<file path="src/rtl/raybox_pkg.sv">
// Shared definitions for the raycaster arithmetic blocks.
//   MODE_LZ   : count leading zeros of an unsigned operand
//   MODE_SIGN : count redundant sign bits of a two's complement operand
//   calc_cw   : width of a count able to hold 0..width
package raybox_pkg;

  localparam logic MODE_LZ   = 1'b0;
  localparam logic MODE_SIGN = 1'b1;

  function automatic int calc_cw(input int width);
    return $clog2(width) + 1;
  endfunction

endpackage

</file>
<file path="src/rtl/lzc_core.sv">
// Combinational leading-zero / redundant-sign-bit counter.
// Ports:
//   data  [WIDTH-1:0] operand
//   mode              MODE_LZ or MODE_SIGN
//   count [CW-1:0]    shift that normalises data
//   zero              data is all zeros
module lzc_core
  import raybox_pkg::*;
#(
  parameter int WIDTH = 16,
  localparam int CW = calc_cw(WIDTH)
) (
  input  logic [WIDTH-1:0] data,
  input  logic             mode,
  output logic [CW-1:0]    count,
  output logic             zero
);

  // A bit differs from the sign exactly where sign_vec is 1, so the leading
  // zeros of sign_vec are the redundant sign bits.
  logic [WIDTH-2:0] sign_vec;
  logic [CW-1:0]    lz_count;
  logic [CW-1:0]    sign_count;

  assign sign_vec = data[WIDTH-2:0] ^ {(WIDTH-1){data[WIDTH-1]}};

  // Scanning upward with last-write-wins leaves the highest set bit in effect.
  always_comb begin
    lz_count = CW'(WIDTH);
    for (int i = 0; i < WIDTH; i++) begin
      if (data[i]) lz_count = CW'(WIDTH - 1 - i);
    end
  end

  always_comb begin
    sign_count = CW'(WIDTH - 1);
    for (int i = 0; i < WIDTH - 1; i++) begin
      if (sign_vec[i]) sign_count = CW'(WIDTH - 2 - i);
    end
  end

  assign count = (mode == MODE_SIGN) ? sign_count : lz_count;
  assign zero  = ~|data;

endmodule

</file>
<file path="src/rtl/lzc_norm_pipe.sv">
// Two-stage pipelined leading-zero / sign-bit counter with normalising shift.
// S1 registers the operand together with its count; S2 registers the shifted
// result and drives the output port.
// Ports:
//   clk, reset_n                    clock, asynchronous active-low reset
//   in_valid/in_ready               input handshake
//   in_data, in_mode, in_tag        operand, count mode, sideband tag
//   out_valid/out_ready             output handshake
//   out_count, out_norm, out_zero   shift count, normalised data, zero flag
//   out_tag                         tag of the result
module lzc_norm_pipe
  import raybox_pkg::*;
#(
  parameter int WIDTH = 16,
  parameter int TAG_W = 4,
  localparam int CW = calc_cw(WIDTH)
) (
  input  logic             clk,
  input  logic             reset_n,
  input  logic             in_valid,
  output logic             in_ready,
  input  logic [WIDTH-1:0] in_data,
  input  logic             in_mode,
  input  logic [TAG_W-1:0] in_tag,
  output logic             out_valid,
  input  logic             out_ready,
  output logic [CW-1:0]    out_count,
  output logic [WIDTH-1:0] out_norm,
  output logic             out_zero,
  output logic [TAG_W-1:0] out_tag
);

  logic             s1_valid;
  logic [WIDTH-1:0] s1_data;
  logic [TAG_W-1:0] s1_tag;
  logic [CW-1:0]    s1_count;
  logic             s1_zero;

  logic [CW-1:0]    core_count;
  logic             core_zero;
  logic             s2_load;
  logic             in_fire;
  logic [WIDTH-1:0] norm_next;

  lzc_core #(.WIDTH(WIDTH)) u_core (
    .data  (in_data),
    .mode  (in_mode),
    .count (core_count),
    .zero  (core_zero)
  );

  // Derived from stage state and out_ready only, never from in_valid.
  assign s2_load  = ~out_valid | out_ready;
  assign in_ready = ~s1_valid | s2_load;
  assign in_fire  = in_valid & in_ready;

  // A shift amount of WIDTH or more yields zero, covering all-zero mode 0.
  assign norm_next = s1_data << s1_count;

  always_ff @(posedge clk or negedge reset_n) begin
    if (!reset_n) begin
      s1_valid <= 1'b0;
    end else if (in_fire) begin
      s1_valid <= 1'b1;
    end else if (s2_load) begin
      s1_valid <= 1'b0;
    end
  end

  // Payload registers are qualified by s1_valid, so they carry no reset.
  always_ff @(posedge clk) begin
    if (in_fire) begin
      s1_data  <= in_data;
      s1_tag   <= in_tag;
      s1_count <= core_count;
      s1_zero  <= core_zero;
    end
  end

  always_ff @(posedge clk or negedge reset_n) begin
    if (!reset_n) begin
      out_valid <= 1'b0;
      out_count <= '0;
      out_norm  <= '0;
      out_zero  <= 1'b0;
      out_tag   <= '0;
    end else if (s2_load) begin
      out_valid <= s1_valid;
      if (s1_valid) begin
        out_count <= s1_count;
        out_norm  <= norm_next;
        out_zero  <= s1_zero;
        out_tag   <= s1_tag;
      end
    end
  end

endmodule
</file>
<file path="config.mk">
export PLATFORM = ihp-sg13g2
export DESIGN_NAME = lzc_norm_pipe
export DESIGN_NICKNAME = d
export VERILOG_FILES = /design/src/rtl/raybox_pkg.sv /design/src/rtl/lzc_core.sv /design/src/rtl/lzc_norm_pipe.sv
export SDC_FILE = /design/constraint.sdc
export NUM_CORES = 1
export LEC_CHECK = 0
export BUFFER_PORTS_ARGS = -buffer_cell sg13g2_buf_2
export CAP_MARGIN = 10
export CORE_MARGIN = 24
export CORE_UTILIZATION = 52
export DETAILED_ROUTE_END_ITERATION = 10
export GPL_TIMING_DRIVEN = 0
export PLACE_DENSITY = 0.89
export REMOVE_ABC_BUFFERS = 1
export SYNTH_ARGS = -nofsm -noshare
export SYNTH_HDL_FRONTEND = slang
export SYNTH_SLANG_ARGS = --single-unit
</file>
<file path="constraint.sdc">
create_clock -name clk -period 0.9 [get_ports clk]
set_input_delay 0.18 -clock clk [delete_from_list [all_inputs] [get_ports clk]]
set_output_delay 0.18 -clock clk [all_outputs]
set_load 0.1 [all_outputs]
</file>
# [Yosys cells after proc, flatten, opt, wreduce, memory -nomap -nowiden]
# Cells that the tools add are included.
[word_totals] ff_bits=54 elab_cells=55
[classes] n_bitwise=6 shift=1 n_reduce_logical=4 n_mux=34
[op_table] op="2-to-1 mux 5 bit" count=17
[op_table] op="2-to-1 mux 4 bit" count=8
[op_table] op="OR reduction 16 bit" count=1
[op_table] op="<< shifter 16 x 5 -> 16 bit" count=1
[op_table] op="XOR 15 bit" count=1
[op_table] op="2-to-1 mux 3 bit" count=4
[op_table] op="2-to-1 mux 2 bit" count=2
[op_table] op="2-to-1 mux 1 bit" count=3
[op_table] op="NOT 1 bit" count=2
[op_table] op="bitwise OR 1 bit" count=2
[op_table] op="AND reduction 2 bit" count=1
[op_table] op="nonzero test 2 bit" count=1
[op_table] op="bitwise AND 1 bit" count=1
[op_table] op="logical NOT 1 bit" count=1

# [Depth between registers and ports, before layout]
# Gate-level depths: netlist of the first run.
[logic_depth] ltp_word=17 depth_mapped=7

# [Modules after synthesis]
# Synthesis of the first run repeated with hierarchy kept, for this count alone.
[hier_totals] cells_unflattened=323 hier_area_um2=6192.3
[by_module_without_submodules] module="lzc_norm_pipe" cells_per_inst=222 area_per_inst_um2=5060.1 instances=1
[by_module_without_submodules] module="lzc_core" cells_per_inst=101 area_per_inst_um2=1132.1 instances=1

# [Worst setup path after synthesis of the first run]
# Ideal clock, no wire load.
[synth_timing] kind="register to register" start="reg out_valid" end="reg s1_data[6]" arrival_ps=1926 path_buffers=1 path_slack_ps=-1149 stages_incl_launch_ff=5 setup_time_ps=123 path_cell_list="dfrbpq_1 -> nand3b_1 -> nand2_2 -> buf_4 -> mux2_2"
[synth_between] elab_chain_cells=4
[synth_rtl] element="from (decl)" line_no="lzc_norm_pipe.sv:25" rtl="output logic out_valid,"
[synth_rtl] element="from (signal assigned)" line_no="lzc_norm_pipe.sv:88" rtl="out_valid <= s1_valid;"
[synth_rtl] element="NOT 1 bit" line_no="lzc_norm_pipe.sv:53" rtl="assign s2_load = ~out_valid | out_ready;"
[synth_rtl] element="bitwise OR 1 bit" line_no="lzc_norm_pipe.sv:53"
[synth_rtl] element="bitwise OR 1 bit" line_no="lzc_norm_pipe.sv:54" rtl="assign in_ready = ~s1_valid | s2_load;"
[synth_rtl] element="net in_ready" line_no="lzc_norm_pipe.sv:21" rtl="output logic in_ready,"
[synth_rtl] element="bitwise AND 1 bit" line_no="lzc_norm_pipe.sv:55" rtl="assign in_fire = in_valid & in_ready;"
[synth_rtl] element="to (signal assigned)" line_no="lzc_norm_pipe.sv:73" rtl="s1_data <= in_data;"
[synth_rtl] element="to (decl)" line_no="lzc_norm_pipe.sv:34" rtl="logic [WIDTH-1:0] s1_data;"
# The timed path passes the listed nets, and every way through them passes these cells.
# A chain may end at the register's enable or synchronous reset.

# [Final worst setup path of the first run]
[layout_timing] start="reg s1_count[0]" end="reg out_norm[14]"
[layout_between] elab_chain_cells=1
[layout_rtl] element="from (decl)" line_no="lzc_norm_pipe.sv:36" rtl="logic [CW-1:0] s1_count;"
[layout_rtl] element="from (signal assigned)" line_no="lzc_norm_pipe.sv:75" rtl="s1_count <= core_count;"
[layout_rtl] element="<< shifter 16 x 5 -> 16 bit" line_no="lzc_norm_pipe.sv:58" rtl="assign norm_next = s1_data << s1_count;"
[layout_rtl] element="to (signal assigned)" line_no="lzc_norm_pipe.sv:91" rtl="out_norm <= norm_next;"
[layout_rtl] element="to (decl)" line_no="lzc_norm_pipe.sv:28" rtl="output logic [WIDTH-1:0] out_norm,"
# No other way between the ends.

==> impl_results.rst, run 1 <==
.. list-table::
   :header-rows: 1

   * - Metric
     - Value
   * - Status
     - complete, but fails checks
   * - Required time of the critical path
     - between 1 and 1.5 ns
   * - Number of warnings issued by yosys
     - 1
   * - Detailed placer's ending HPWL
     - roughly 9000 µm
   * - Area growth from synthesis to final layout
     - 27.2%
   * - Routability cong.
     - 0.525
   * - Via count
     - slightly below 3k
   * - Post-synth top area cell
     - dfrbpq_1
   * - Worst reg2reg setup slack
     - -0.25 ns
   * - Starting utilization of the core area
     - a little over half
   * - Die Outline Area
     - roughly 24000 µm²
   * - Violated checks
     - setup timing
   * - Start-to-end type of the worst setup path
     - flip-flop to flip-flop
   * - Hold path cells
     - 2
   * - Maximum number of pins on one net before global-route repair
     - 9
   * - Actual slew at the worst max-slew pin
     - 0.253 ns
   * - Core box area
     - roughly 11000 µm²
   * - Relative slew margins
     - 89.9%
   * - Worst-case reg-to-reg path depth
     - 7
   * - Clock buffers created by TritonCTS
     - 9
   * - Sequential share of the synthesized area
     - between 40 and 50%
   * - Global-route congestion overflow total
     - 0
   * - Number of antenna repair diodes
     - 0
   * - Synth Instances
     - approximately 320
   * - End point of the worst hold path
     - s1_valid$_DFFE_PN0P_
   * - Clock Sink Count
     - between 50 and 60
   * - Routed WL
     - ~13000 µm
   * - Post-layout nets
     - around 480
   * - TritonCTS clock tree
     - done
   * - Clock Pin Slew Worst Setup and Hold Paths
     - ~0.05 ns
   * - Detail-routed via count per cell
     - roughly 6.4
   * - Max-cap check violation count
     - 0
   * - Number of global-route vias before repair
     - ~2.8k
   * - Total of flip-flops plus latches after synthesis
     - between 50 and 60
   * - Main area contributors after synthesis
     - dfrbpq_1 45%, mux2_1 17%, a22oi_1 3.9%
   * - Arrival time worst endpoint
     - between 1 and 1.5 ns
   * - Maximum vdd drop
     - roughly 11000 µV
   * - Worst hold margin
     - ~0.12 ns
   * - Sum of Metal3 wire segment lengths after detailed routing
     - 5390 µm
   * - Final setup vio count
     - 43
   * - Cell area after synthesis
     - approximately 5800 µm²
   * - Setup repair after global routing missed its margin
     - true
   * - Clock root buffer master
     - buf_4
   * - Clock insertion delay at the later pin of the skew report
     - around 0.24 ns
   * - Count of standard-cell rows
     - 27
   * - Non-filler cells in the finished layout
     - 453
   * - Avg Synthesized Cell Area
     - about 18 µm²
   * - Ratio of cells with drive above 1 in the final layout
     - 26.9%
   * - Leakage
     - approximately 270 nW
   * - Endpoints failing hold
     - 0
   * - FF-to-FF Start
     - s1_count[0]$_DFFE_PP_
   * - Worst Hold Class
     - input pin to flip-flop
   * - Die height
     - around 150 µm
   * - DRC Markers
     - 0
   * - Number of placed instances with taps included
     - about 410
   * - Wire length of the first global-routing pass
     - 18200 µm
   * - Startpoint of the lowest-slack hold path
     - in_valid
   * - Ratio of total power to cell area
     - between 1000 and 1500 nW/µm²
   * - Final clock period utilization by the worst path
     - 128%
   * - Max Fclk
     - 871 MHz
   * - Top_reg_cell synth
     - dfrbpq_1
   * - Detailed-route wire length per cell
     - between 20 and 30 µm
   * - Hold buffer count at CTS
     - 0
   * - Highest net fanout along the worst path
     - 5
   * - IO Count
     - 53
   * - First DRT Iteration DRCs
     - 272
   * - Length of routed Metal4 wiring
     - 591 µm
   * - Max-fanout violation count
     - 0
   * - Number of filler instances in the final layout
     - 461
   * - Slack of the critical path
     - -0.249 ns
   * - Type of element launching the critical path
     - flip-flop
   * - Detailed-router iteration count before antenna repair
     - 5
   * - Number of buffers inserted by port buffering
     - 52
   * - Largest clock skew in the final design
     - approximately 0.0064 ns
   * - Tap cell instance count
     - 0
   * - Worst R2R End
     - out_norm[14]$_DFFE_PN0P_
   * - Crit. End Element
     - flip-flop
   * - Remaining antenna violation count
     - 0
   * - Count of different cell masters after synthesis
     - 36
   * - Most instantiated cells after synthesis
     - 54 x dfrbpq_1, 54 x mux2_1, 24 x nand2_1
   * - Tot GR Track Use
     - about 6.8%
   * - Maximum buffer depth of the clock tree
     - 2
   * - Final worst path period need
     - about 1.1 ns
   * - Share of the synthesized area in the top cell type
     - 45.3%
   * - Antenna violations before repair
     - 0
   * - Total number of H-tree levels
     - 3
   * - Width of the die
     - ~150 µm
   * - Detailed-routing wirelength on Metal2
     - 6730 µm
   * - Pins Over Slew Limit
     - 0
## through the flow
stage | setup TNS [ns] | utilization [%] | cell area, µm² | setup WS, ns | total power, mW
5_1_grt | -7.98 | 68.9 | 7420 | -0.309 | 7.82
3_3_place_gp | -20.88 | 57.4 | 6180 | -0.830 | 6.18
4_1_cts | -2.50 | 65.9 | 7100 | -0.216 | 7.37
2_1_floorplan | -50.09 | - | 5710 | -1.33 | 5.71
6_report | -5.18 | 68.9 | 7420 | -0.249 | 7.55
3_5_place_dp | -17.46 | 59.9 | 6460 | -0.613 | 6.30
## worst max path at each step
stage                          start                       end  depth (start not counted)
6_report       s1_count[0]$_DFFE_PP_  out_norm[14]$_DFFE_PN0P_                          7
5_1_grt        s1_count[0]$_DFFE_PP_   out_norm[9]$_DFFE_PN0P_                          8
2_1_floorplan  out_valid$_DFFE_PN0P_      s1_data[6]$_DFFE_PP_                          3
4_1_cts        s1_count[0]$_DFFE_PP_  out_norm[14]$_DFFE_PN0P_                          7
3_5_place_dp               out_ready   out_norm[1]$_DFFE_PN0P_                          9
3_3_place_gp               out_ready   out_norm[1]$_DFFE_PN0P_                          6
## logic make-up after synthesis
family,Yosys count,synth area share [%]
AOI/OAI and AO/OA,54,9.84
xor gates and xnor gates,1,0.249
buffers and inverters,37,6.44
DFF,54,45.3
muxes,59,19.7
other,1,0.124
and+or+nand+nor,115,18.3
## cell type report
cell class	count	area (µm²)	share of cell area (%)
Clock inverter	2	10.9	0.147
Inverter	13	72.6	0.978
Multi-Input combinational cell	229	2880	38.8
Clock buffer	9	131	1.76
Sequential cell	54	2650	35.7
Tie cell	26	189	2.54
Timing Repair Buffer	120	1490	20.0
## where the power goes
group | internal (mW) | switching (mW)
sequential | 3.77 | 0.177
combinational | 1.01 | 1.73
clock | 0.375 | 0.500
## cells in the final DEF (no fill, tap or decap), types with 13 or more instances in the layout
cell type / n
a22oi_1: 21
buf_1: 36
buf_2: 60
buf_4: 13
buf_8: 13
dfrbpq_1: 50
inv_1: 14
mux2_1: 51
nand2_1: 21
nand2b_1: 14
nor2_1: 20
o21ai_1: 21
tiehi: 26
## state kept, by name (all words and copies together), names as in the netlist, 4 cells and up
name,cells
s1_count,5
s1_data,16
out_tag,4
out_norm,16
s1_tag,4
out_count,5
## critical path, stage by stage (launching register included)
cell	delay, ns
dfrbpq_2	0.22
buf_8	0.09
buf_16	0.07
mux2_1	0.17
mux2_1	0.14
mux2_1	0.16
a22oi_1	0.13
nand2_1	0.07
## layer usage
| layer | GRT usage [%] | part of all wire [%] |
|---|---|---|
| Metal2 | 17.4 | 53 |
| Metal3 | 10.3 | 42 |
| Metal4 | 0.211 | 4.6 |
| Metal5 | 0 | 0.055 |
## timing repair
item	in CTS	in global routing
gates cloned	0	0
endpoints found under the setup margin	51	52
setup buffers	20	14
gates resized for setup	63	32
pin swaps	14	9
(Power assumes the default switching activity.)
==> run 2, diff against run 1 <==
RECOVER_POWER = 100   (was unset)
REMOVE_ABC_BUFFERS = unset   (was 1)
SKIP_LAST_GASP = 1   (was unset)
==> impl_results.rst, run 2 (same netlist as run 1, synthesis figures left out) <==
.. list-table::
   :header-rows: 1

   * - Metric
     - Value
   * - Relative contribution of sequential cells to total power
     - between 50% and 60%
   * - Pre-CTS setup slack
     - -0.660 ns
   * - Final setup vio count
     - 52
   * - Tot GR Track Use
     - between 7 and 8%
   * - Leakage
     - approximately 260 nW
   * - Max-fanout violation count
     - 0
   * - Ratio of total power to cell area
     - around 1000 nW/µm²
   * - Cell family with the largest share of critical-path delay
     - multiplexers
   * - IO Count
     - 53
   * - Hold path cells
     - 2
   * - Chain of cells forming the critical path
     - buf_8, buf_16, mux2_1, mux2_1, mux2_1, a22oi_1, nand2_1
   * - Setup repair after global routing missed its margin
     - true
   * - Area growth from synthesis to final layout
     - 31.3%
   * - Worst Hold Class
     - input pin to flip-flop
   * - Count of standard-cell rows
     - 27
   * - Detailed placer's ending HPWL
     - between 9000 and 10000 µm
   * - Crit. End Element
     - flip-flop
   * - Remaining antenna violation count
     - 0
   * - Maximum number of pins on one net before global-route repair
     - 9
   * - Number of buffers inserted by port buffering
     - 45
   * - Commonest cells after routing, fill and taps aside
     - 52 x mux2_1, 52 x buf_2, 52 x dfrbpq_1
   * - Die height
     - between 150 and 200 µm
   * - Routability cong.
     - between 0.5 and 0.6
   * - Via count
     - about 2.9k
   * - Core box area
     - between 10000 and 15000 µm²
   * - Number of antenna repair diodes
     - 0
   * - Switching power total
     - between 2 and 2.5 mW
   * - Routed WL
     - 12700 µm
   * - Clock Pin Slew Worst Setup and Hold Paths
     - about 0.05 ns
   * - Largest incremental delay on the critical path
     - roughly 0.20 ns
   * - Non-Filler Cell Area, Final
     - 7660 µm²
   * - Max-cap check violation count
     - 0
   * - Tap cell instance count
     - 0
   * - Number of global-route vias before repair
     - about 2.8k
   * - TritonCTS clock tree
     - done
   * - Internal power of the cells
     - ~5.3 mW
   * - First DRT Iteration DRCs
     - 273
   * - Final clock period utilization by the worst path
     - 123%
   * - Actual slew at the worst max-slew pin
     - 0.242 ns
   * - Endpoints failing hold
     - 0
   * - Antenna violations before repair
     - 0
   * - DRC Markers
     - 0
   * - Detailed-router iteration count before antenna repair
     - 5
   * - Post-layout nets
     - 479
   * - Relative slew margins
     - about nine tenths
   * - Final worst path period need
     - 1.10 ns
   * - Detailed-route wire length per cell
     - 27.7 µm
   * - Clock Sink Count
     - between 50 and 60
   * - Detail-routed via count per cell
     - 6.26
   * - Number of logic stages on the critical path including buffering
     - 7
   * - Multi-input combinational cell area
     - just under 3000 µm²
   * - Violated checks
     - setup timing
   * - Slowest cell on crit path
     - dfrbpq_2
   * - Max Fclk
     - between 900 and 1000 MHz
   * - Worst-case reg-to-reg path depth
     - 7
   * - Arrival time worst endpoint
     - roughly 1.2 ns
   * - Wire length of the first global-routing pass
     - between 15000 and 20000 µm
   * - Highest net fanout along the worst path
     - 8
   * - Relative contribution of combinational cells to total power
     - 36.1%
   * - Slack of the critical path
     - -0.205 ns
   * - Number of filler instances in the final layout
     - about 480
   * - Ratio of cells with drive above 1 in the final layout
     - around 28%
   * - Type of element launching the critical path
     - flip-flop
   * - Total number of H-tree levels
     - 3
   * - Maximum vdd drop
     - slightly above 10000 µV
   * - Starting utilization of the core area
     - approximately 54%
   * - Required time of the critical path
     - around 1 ns
   * - Largest clock skew in the final design
     - 0.00917 ns
   * - Dominant cell type by count on the critical path
     - mux2_1
   * - Sw Ratio
     - between 30% and 40%
   * - Portion of total power attributed to the clock network
     - 12.3%
   * - Global-route congestion overflow total
     - 0
   * - Clock insertion delay at the later pin of the skew report
     - around 0.24 ns
   * - Pins Over Slew Limit
     - 0
   * - FF+latch area
     - 2650 µm²
   * - Crit path buf inv count
     - 2
   * - Width of the die
     - 154 µm
   * - Clock root buffer master
     - buf_4
   * - Die Outline Area
     - roughly 24000 µm²
   * - Status
     - complete, but fails checks
   * - Start-to-end type of the worst setup path
     - flip-flop to flip-flop
   * - Clock buffers created by TritonCTS
     - 9
   * - Registers with the most flip-flops
     - out_norm (16), s1_data (16)
   * - Post-detailed-placement cell area
     - 6750 µm²
   * - Maximum buffer depth of the clock tree
     - 2
[run 2: cell types whose count changed in the layout (fill, tap and decap cells not counted), moves of 3 or more]
cell and change:
buf_1 -3, buf_4 +12, buf_2 -8, buf_16 +3
[run 2: final timing paths]
| check | end | slack (ns) | start |
|---|---|---|---|
| min in group asynchronous | out_norm[3]$_DFFE_PN0P_ | 0.42 | reset_n |
| max | out_norm[14]$_DFFE_PN0P_ | -0.20 | s1_count[0]$_DFFE_PP_ |
| min reg2reg | out_norm[8]$_DFFE_PN0P_ | 0.29 | out_norm[8]$_DFFE_PN0P_ |
| max reg2reg | out_norm[14]$_DFFE_PN0P_ | -0.20 | s1_count[0]$_DFFE_PP_ |
| max in group asynchronous | out_count[4]$_DFFE_PN0P_ | 0.18 | reset_n |
| min | s1_valid$_DFFE_PN0P_ | 0.12 | in_valid |
[run 2: final cells by class]
class / count / area share [%]
buffer: 23 / 5.19
clock buffer: 13 / 2.08
clock inverter: 2 / 0.142
inverter: 13 / 0.971
multi-input combinational: 229 / 37.6
sequential: 54 / 34.6
tie: 26 / 2.46
timing repair buffer: 98 / 17.0
[run 2: worst register-to-register path, stage by stage (launching register included)]
cell,delay (ns)
dfrbpq_2,0.20
buf_8,0.08
buf_16,0.07
mux2_1,0.17
mux2_1,0.14
mux2_1,0.14
a22oi_1,0.11
nand2_1,0.06
[run 2: repair_timing]
item | in CTS | in global routing
pin swaps | 14 | 10
setup buffers | 10 | 16
hold buffers | 0 | 0
gates resized for setup | 48 | 33
endpoints found under the setup margin | 50 | 51
[run 2: through the flow]
stage | utilization (%) | TNS [ns] | cells | hold slack, ns | power (mW)
after floorplan | - | -23.70 | 346 | 0.262 | 5.85
after global placement | 60.8 | -3.68 | 391 | 0.271 | 6.31
after detailed placement | 62.6 | -19.73 | 419 | 0.275 | 6.43
after CTS | 67.4 | -3.50 | 444 | 0.106 | 7.50
after global routing | 71.1 | -9.22 | 458 | 0.109 | 7.96
final | 71.1 | -5.48 | 458 | 0.118 | 7.65
[run 2: power groups by stage]
stage,combinational [mW],clock (mW),sequential (mW)
after floorplan,0.942,0,4.91
after global placement,2.36,0,3.96
after detailed placement,2.45,0,3.98
after CTS,2.61,0.958,3.94
after global routing,2.90,1.07,3.98
final,2.76,0.941,3.94
[run 2: per-layer routing]
layer,track usage [%],up-vias,wire (µm)
Metal5,0,-,0
Metal4,0,0,702
Metal3,10.7,134,5520
Metal2,18.9,1291,6470
Metal1,-,1444,-
==> run 3, diff against run 2 <==
CORE_UTILIZATION = 53   (was 52)
CTS_BUF_LIST = sg13g2_buf_4 sg13g2_buf_8   (was unset)
PLACE_DENSITY = 0.9   (was 0.89)
==> impl_results.rst, run 3 (same netlist as run 1, synthesis figures left out) <==
.. list-table::
   :header-rows: 1

   * - Metric
     - Value
   * - Status
     - complete, but fails checks
   * - Violated checks
     - setup timing
   * - Worst R2R End
     - out_norm[15]$_DFFE_PN0P_
   * - Max-fanout violation count
     - 0
   * - Worst-case reg-to-reg path depth
     - 6
   * - Largest clock skew in the final design
     - about 0.0090 ns
   * - TritonCTS clock tree
     - done
   * - Worst reg2reg setup slack
     - -0.21 ns
   * - Start-to-end type of the worst setup path
     - flip-flop to flip-flop
   * - FF-to-FF Start
     - s1_count[0]$_DFFE_PP_
   * - Detailed-route wire length per cell
     - 27.6 µm
   * - Detailed-routing wirelength on Metal2
     - approximately 6400 µm
   * - Highest net fanout along the worst path
     - 8
   * - Clock Sink Count
     - 54
   * - Maximum vdd drop
     - about 11000 µV
   * - Sum of Metal3 wire segment lengths after detailed routing
     - 5400 µm
   * - Die Outline Area
     - about 23000 µm²
   * - Slack of the critical path
     - -0.213 ns
   * - Arrival time worst endpoint
     - 1.23 ns
   * - Largest incremental delay on the critical path
     - approximately 0.23 ns
   * - Detail-routed via count per cell
     - ~6.3
   * - IO Count
     - 53
   * - Overall power
     - 7.53 mW
   * - Leakage
     - 263 nW
   * - Final clock period utilization by the worst path
     - 124%
   * - Relative slew margins
     - between 80% and 90%
   * - End point of the worst hold path
     - s1_valid$_DFFE_PN0P_
   * - Worst hold margin
     - ~0.13 ns
   * - Startpoint of the lowest-slack hold path
     - in_valid
   * - Antenna violations before repair
     - 0
   * - FF+latch area
     - about 2600 µm²
   * - Ratio of total power to cell area
     - 1010 nW/µm²
   * - Number of buffers inserted by port buffering
     - between 40 and 50
   * - Non-filler cells in the finished layout
     - 455
   * - Required time of the critical path
     - slightly above 1 ns
   * - Setup repair after global routing missed its margin
     - true
   * - Endpoints failing hold
     - 0
   * - Length of routed Metal4 wiring
     - between 700 and 800 µm
   * - Die height
     - between 150 and 200 µm
   * - Number of antenna repair diodes
     - 0
   * - First DRT Iteration DRCs
     - 260
   * - Count of standard-cell rows
     - 27
   * - Clock root buffer master
     - buf_4
   * - Remaining antenna violation count
     - 0
   * - Number of global-route vias before repair
     - around 2.8k
   * - Slowest cell on crit path
     - mux4_1
   * - Routed WL
     - ~13000 µm
   * - Type of element launching the critical path
     - flip-flop
   * - Post-layout nets
     - between 400 and 500
   * - Hold path cells
     - 2
   * - Core box area
     - 10700 µm²
   * - Max-cap check violation count
     - 0
   * - Pre-CTS setup slack
     - -0.643 ns
   * - Width of the die
     - ~150 µm
   * - Tot GR Track Use
     - 7.06%
   * - Registers with the most flip-flops
     - out_norm (16), s1_data (16)
   * - Commonest cells after routing, fill and taps aside
     - 53 x buf_2, 53 x dfrbpq_1, 52 x mux2_1
   * - Final setup vio count
     - 51
   * - DRC Markers
     - 0
   * - Pins Over Slew Limit
     - 0
   * - Via count
     - ~2.8k
   * - Starting utilization of the core area
     - roughly 55%
   * - Detailed placer's ending HPWL
     - 9510 µm
   * - Crit. End Element
     - flip-flop
   * - Wire length of the first global-routing pass
     - between 15000 and 20000 µm
   * - Detailed-router iteration count before antenna repair
     - 4
   * - Ratio of cells with drive above 1 in the final layout
     - 26.8%
   * - Chain of cells forming the critical path
     - buf_4, buf_8, mux2_2, mux4_1, a22oi_1, nand2_1
   * - Number of filler instances in the final layout
     - 466
   * - Max Fclk
     - 898 MHz
   * - Final total negative setup slack
     - -5.90 ns
   * - Worst Hold Class
     - input pin to flip-flop
   * - Maximum number of pins on one net before global-route repair
     - 9
   * - Maximum buffer depth of the clock tree
     - 2
   * - Multi-input combinational cell area
     - between 2000 and 3000 µm²
   * - Routability cong.
     - between 0.5 and 0.6
   * - Clock insertion delay at the later pin of the skew report
     - approximately 0.23 ns
   * - Total number of H-tree levels
     - 3
   * - Final worst path period need
     - ~1.1 ns
   * - Tap cell instance count
     - 0
   * - Number of placed instances with taps included
     - 419
   * - Actual slew at the worst max-slew pin
     - about 0.27 ns
   * - Clock Pin Slew Worst Setup and Hold Paths
     - about 0.050 ns
   * - Clock buffers created by TritonCTS
     - 9
   * - Area growth from synthesis to final layout
     - 28.1%
   * - Global-route congestion overflow total
     - 0
-- run 3: how the worst max path moves through the flow --
stage / startpoint / endpoint / slack [ns] / cells past startpoint
detailed placement: out_ready / out_zero$_DFFE_PN0P_ / -0.64 / 8
global route: out_valid$_DFFE_PN0P_ / out_norm[2]$_DFFE_PN0P_ / -0.26 / 8
finish: s1_count[0]$_DFFE_PP_ / out_norm[15]$_DFFE_PN0P_ / -0.21 / 6
CTS: s1_count[0]$_DFFE_PP_ / out_norm[15]$_DFFE_PN0P_ / -0.20 / 6
global placement: in_data[5] / s1_count[4]$_SDFFCE_PP0P_ / -0.27 / 6
floorplan: out_valid$_DFFE_PN0P_ / s1_data[6]$_DFFE_PP_ / -0.90 / 4
-- run 3: layout make-up --
cell class,instances,area share (%)
buffer,24,5.51
clock buffer,9,1.75
clock inverter,6,0.437
inverter,13,0.995
multi-input combinational,229,38.5
sequential,54,35.4
tie,26,2.52
timing repair buffer,94,14.9
-- run 3: critical path: cells and delay by family, from the launching register on --
| family | cells | cell delay [ns] |
|---|---|---|
| flip-flops | 1 | 0.21 |
| multiplexers | 2 | 0.43 |
| AO/OA/AOI/OAI | 1 | 0.10 |
| buffers and inverters | 2 | 0.20 |
| AND/OR/NAND/NOR | 1 | 0.06 |
-- run 3: through the flow --
| stage | instance area (µm²) | utilization, % |
|---|---|---|
| after floorplan | 6140 | - |
| final | 7470 | 70.0 |
| after CTS | 7220 | 67.6 |
| after global placement | 6550 | 61.3 |
| after global routing | 7470 | 70.0 |
| after detailed placement | 6750 | 63.2 |
-- run 3: report_power, final --
group	switching [mW]	internal (mW)
Sequential	0.170	3.76
Clock	0.512	0.389
Combinational	1.70	0.999
Total	2.38	5.15
-- run 3: timing repair --
item,CTS,global route
pin swaps,12,6
hold buffers,0,0
resized for setup,46,16
setup buffers,9,12
endpoints found under the setup margin,51,51
-- run 3: layer usage --
layer,up-vias,share of wire (%),track usage [%]
Metal5,-,0.095,0
Metal4,4,5.8,0.154
Metal3,125,43,10.4
Metal2,1284,51,18.6
Metal1,1435,-,-
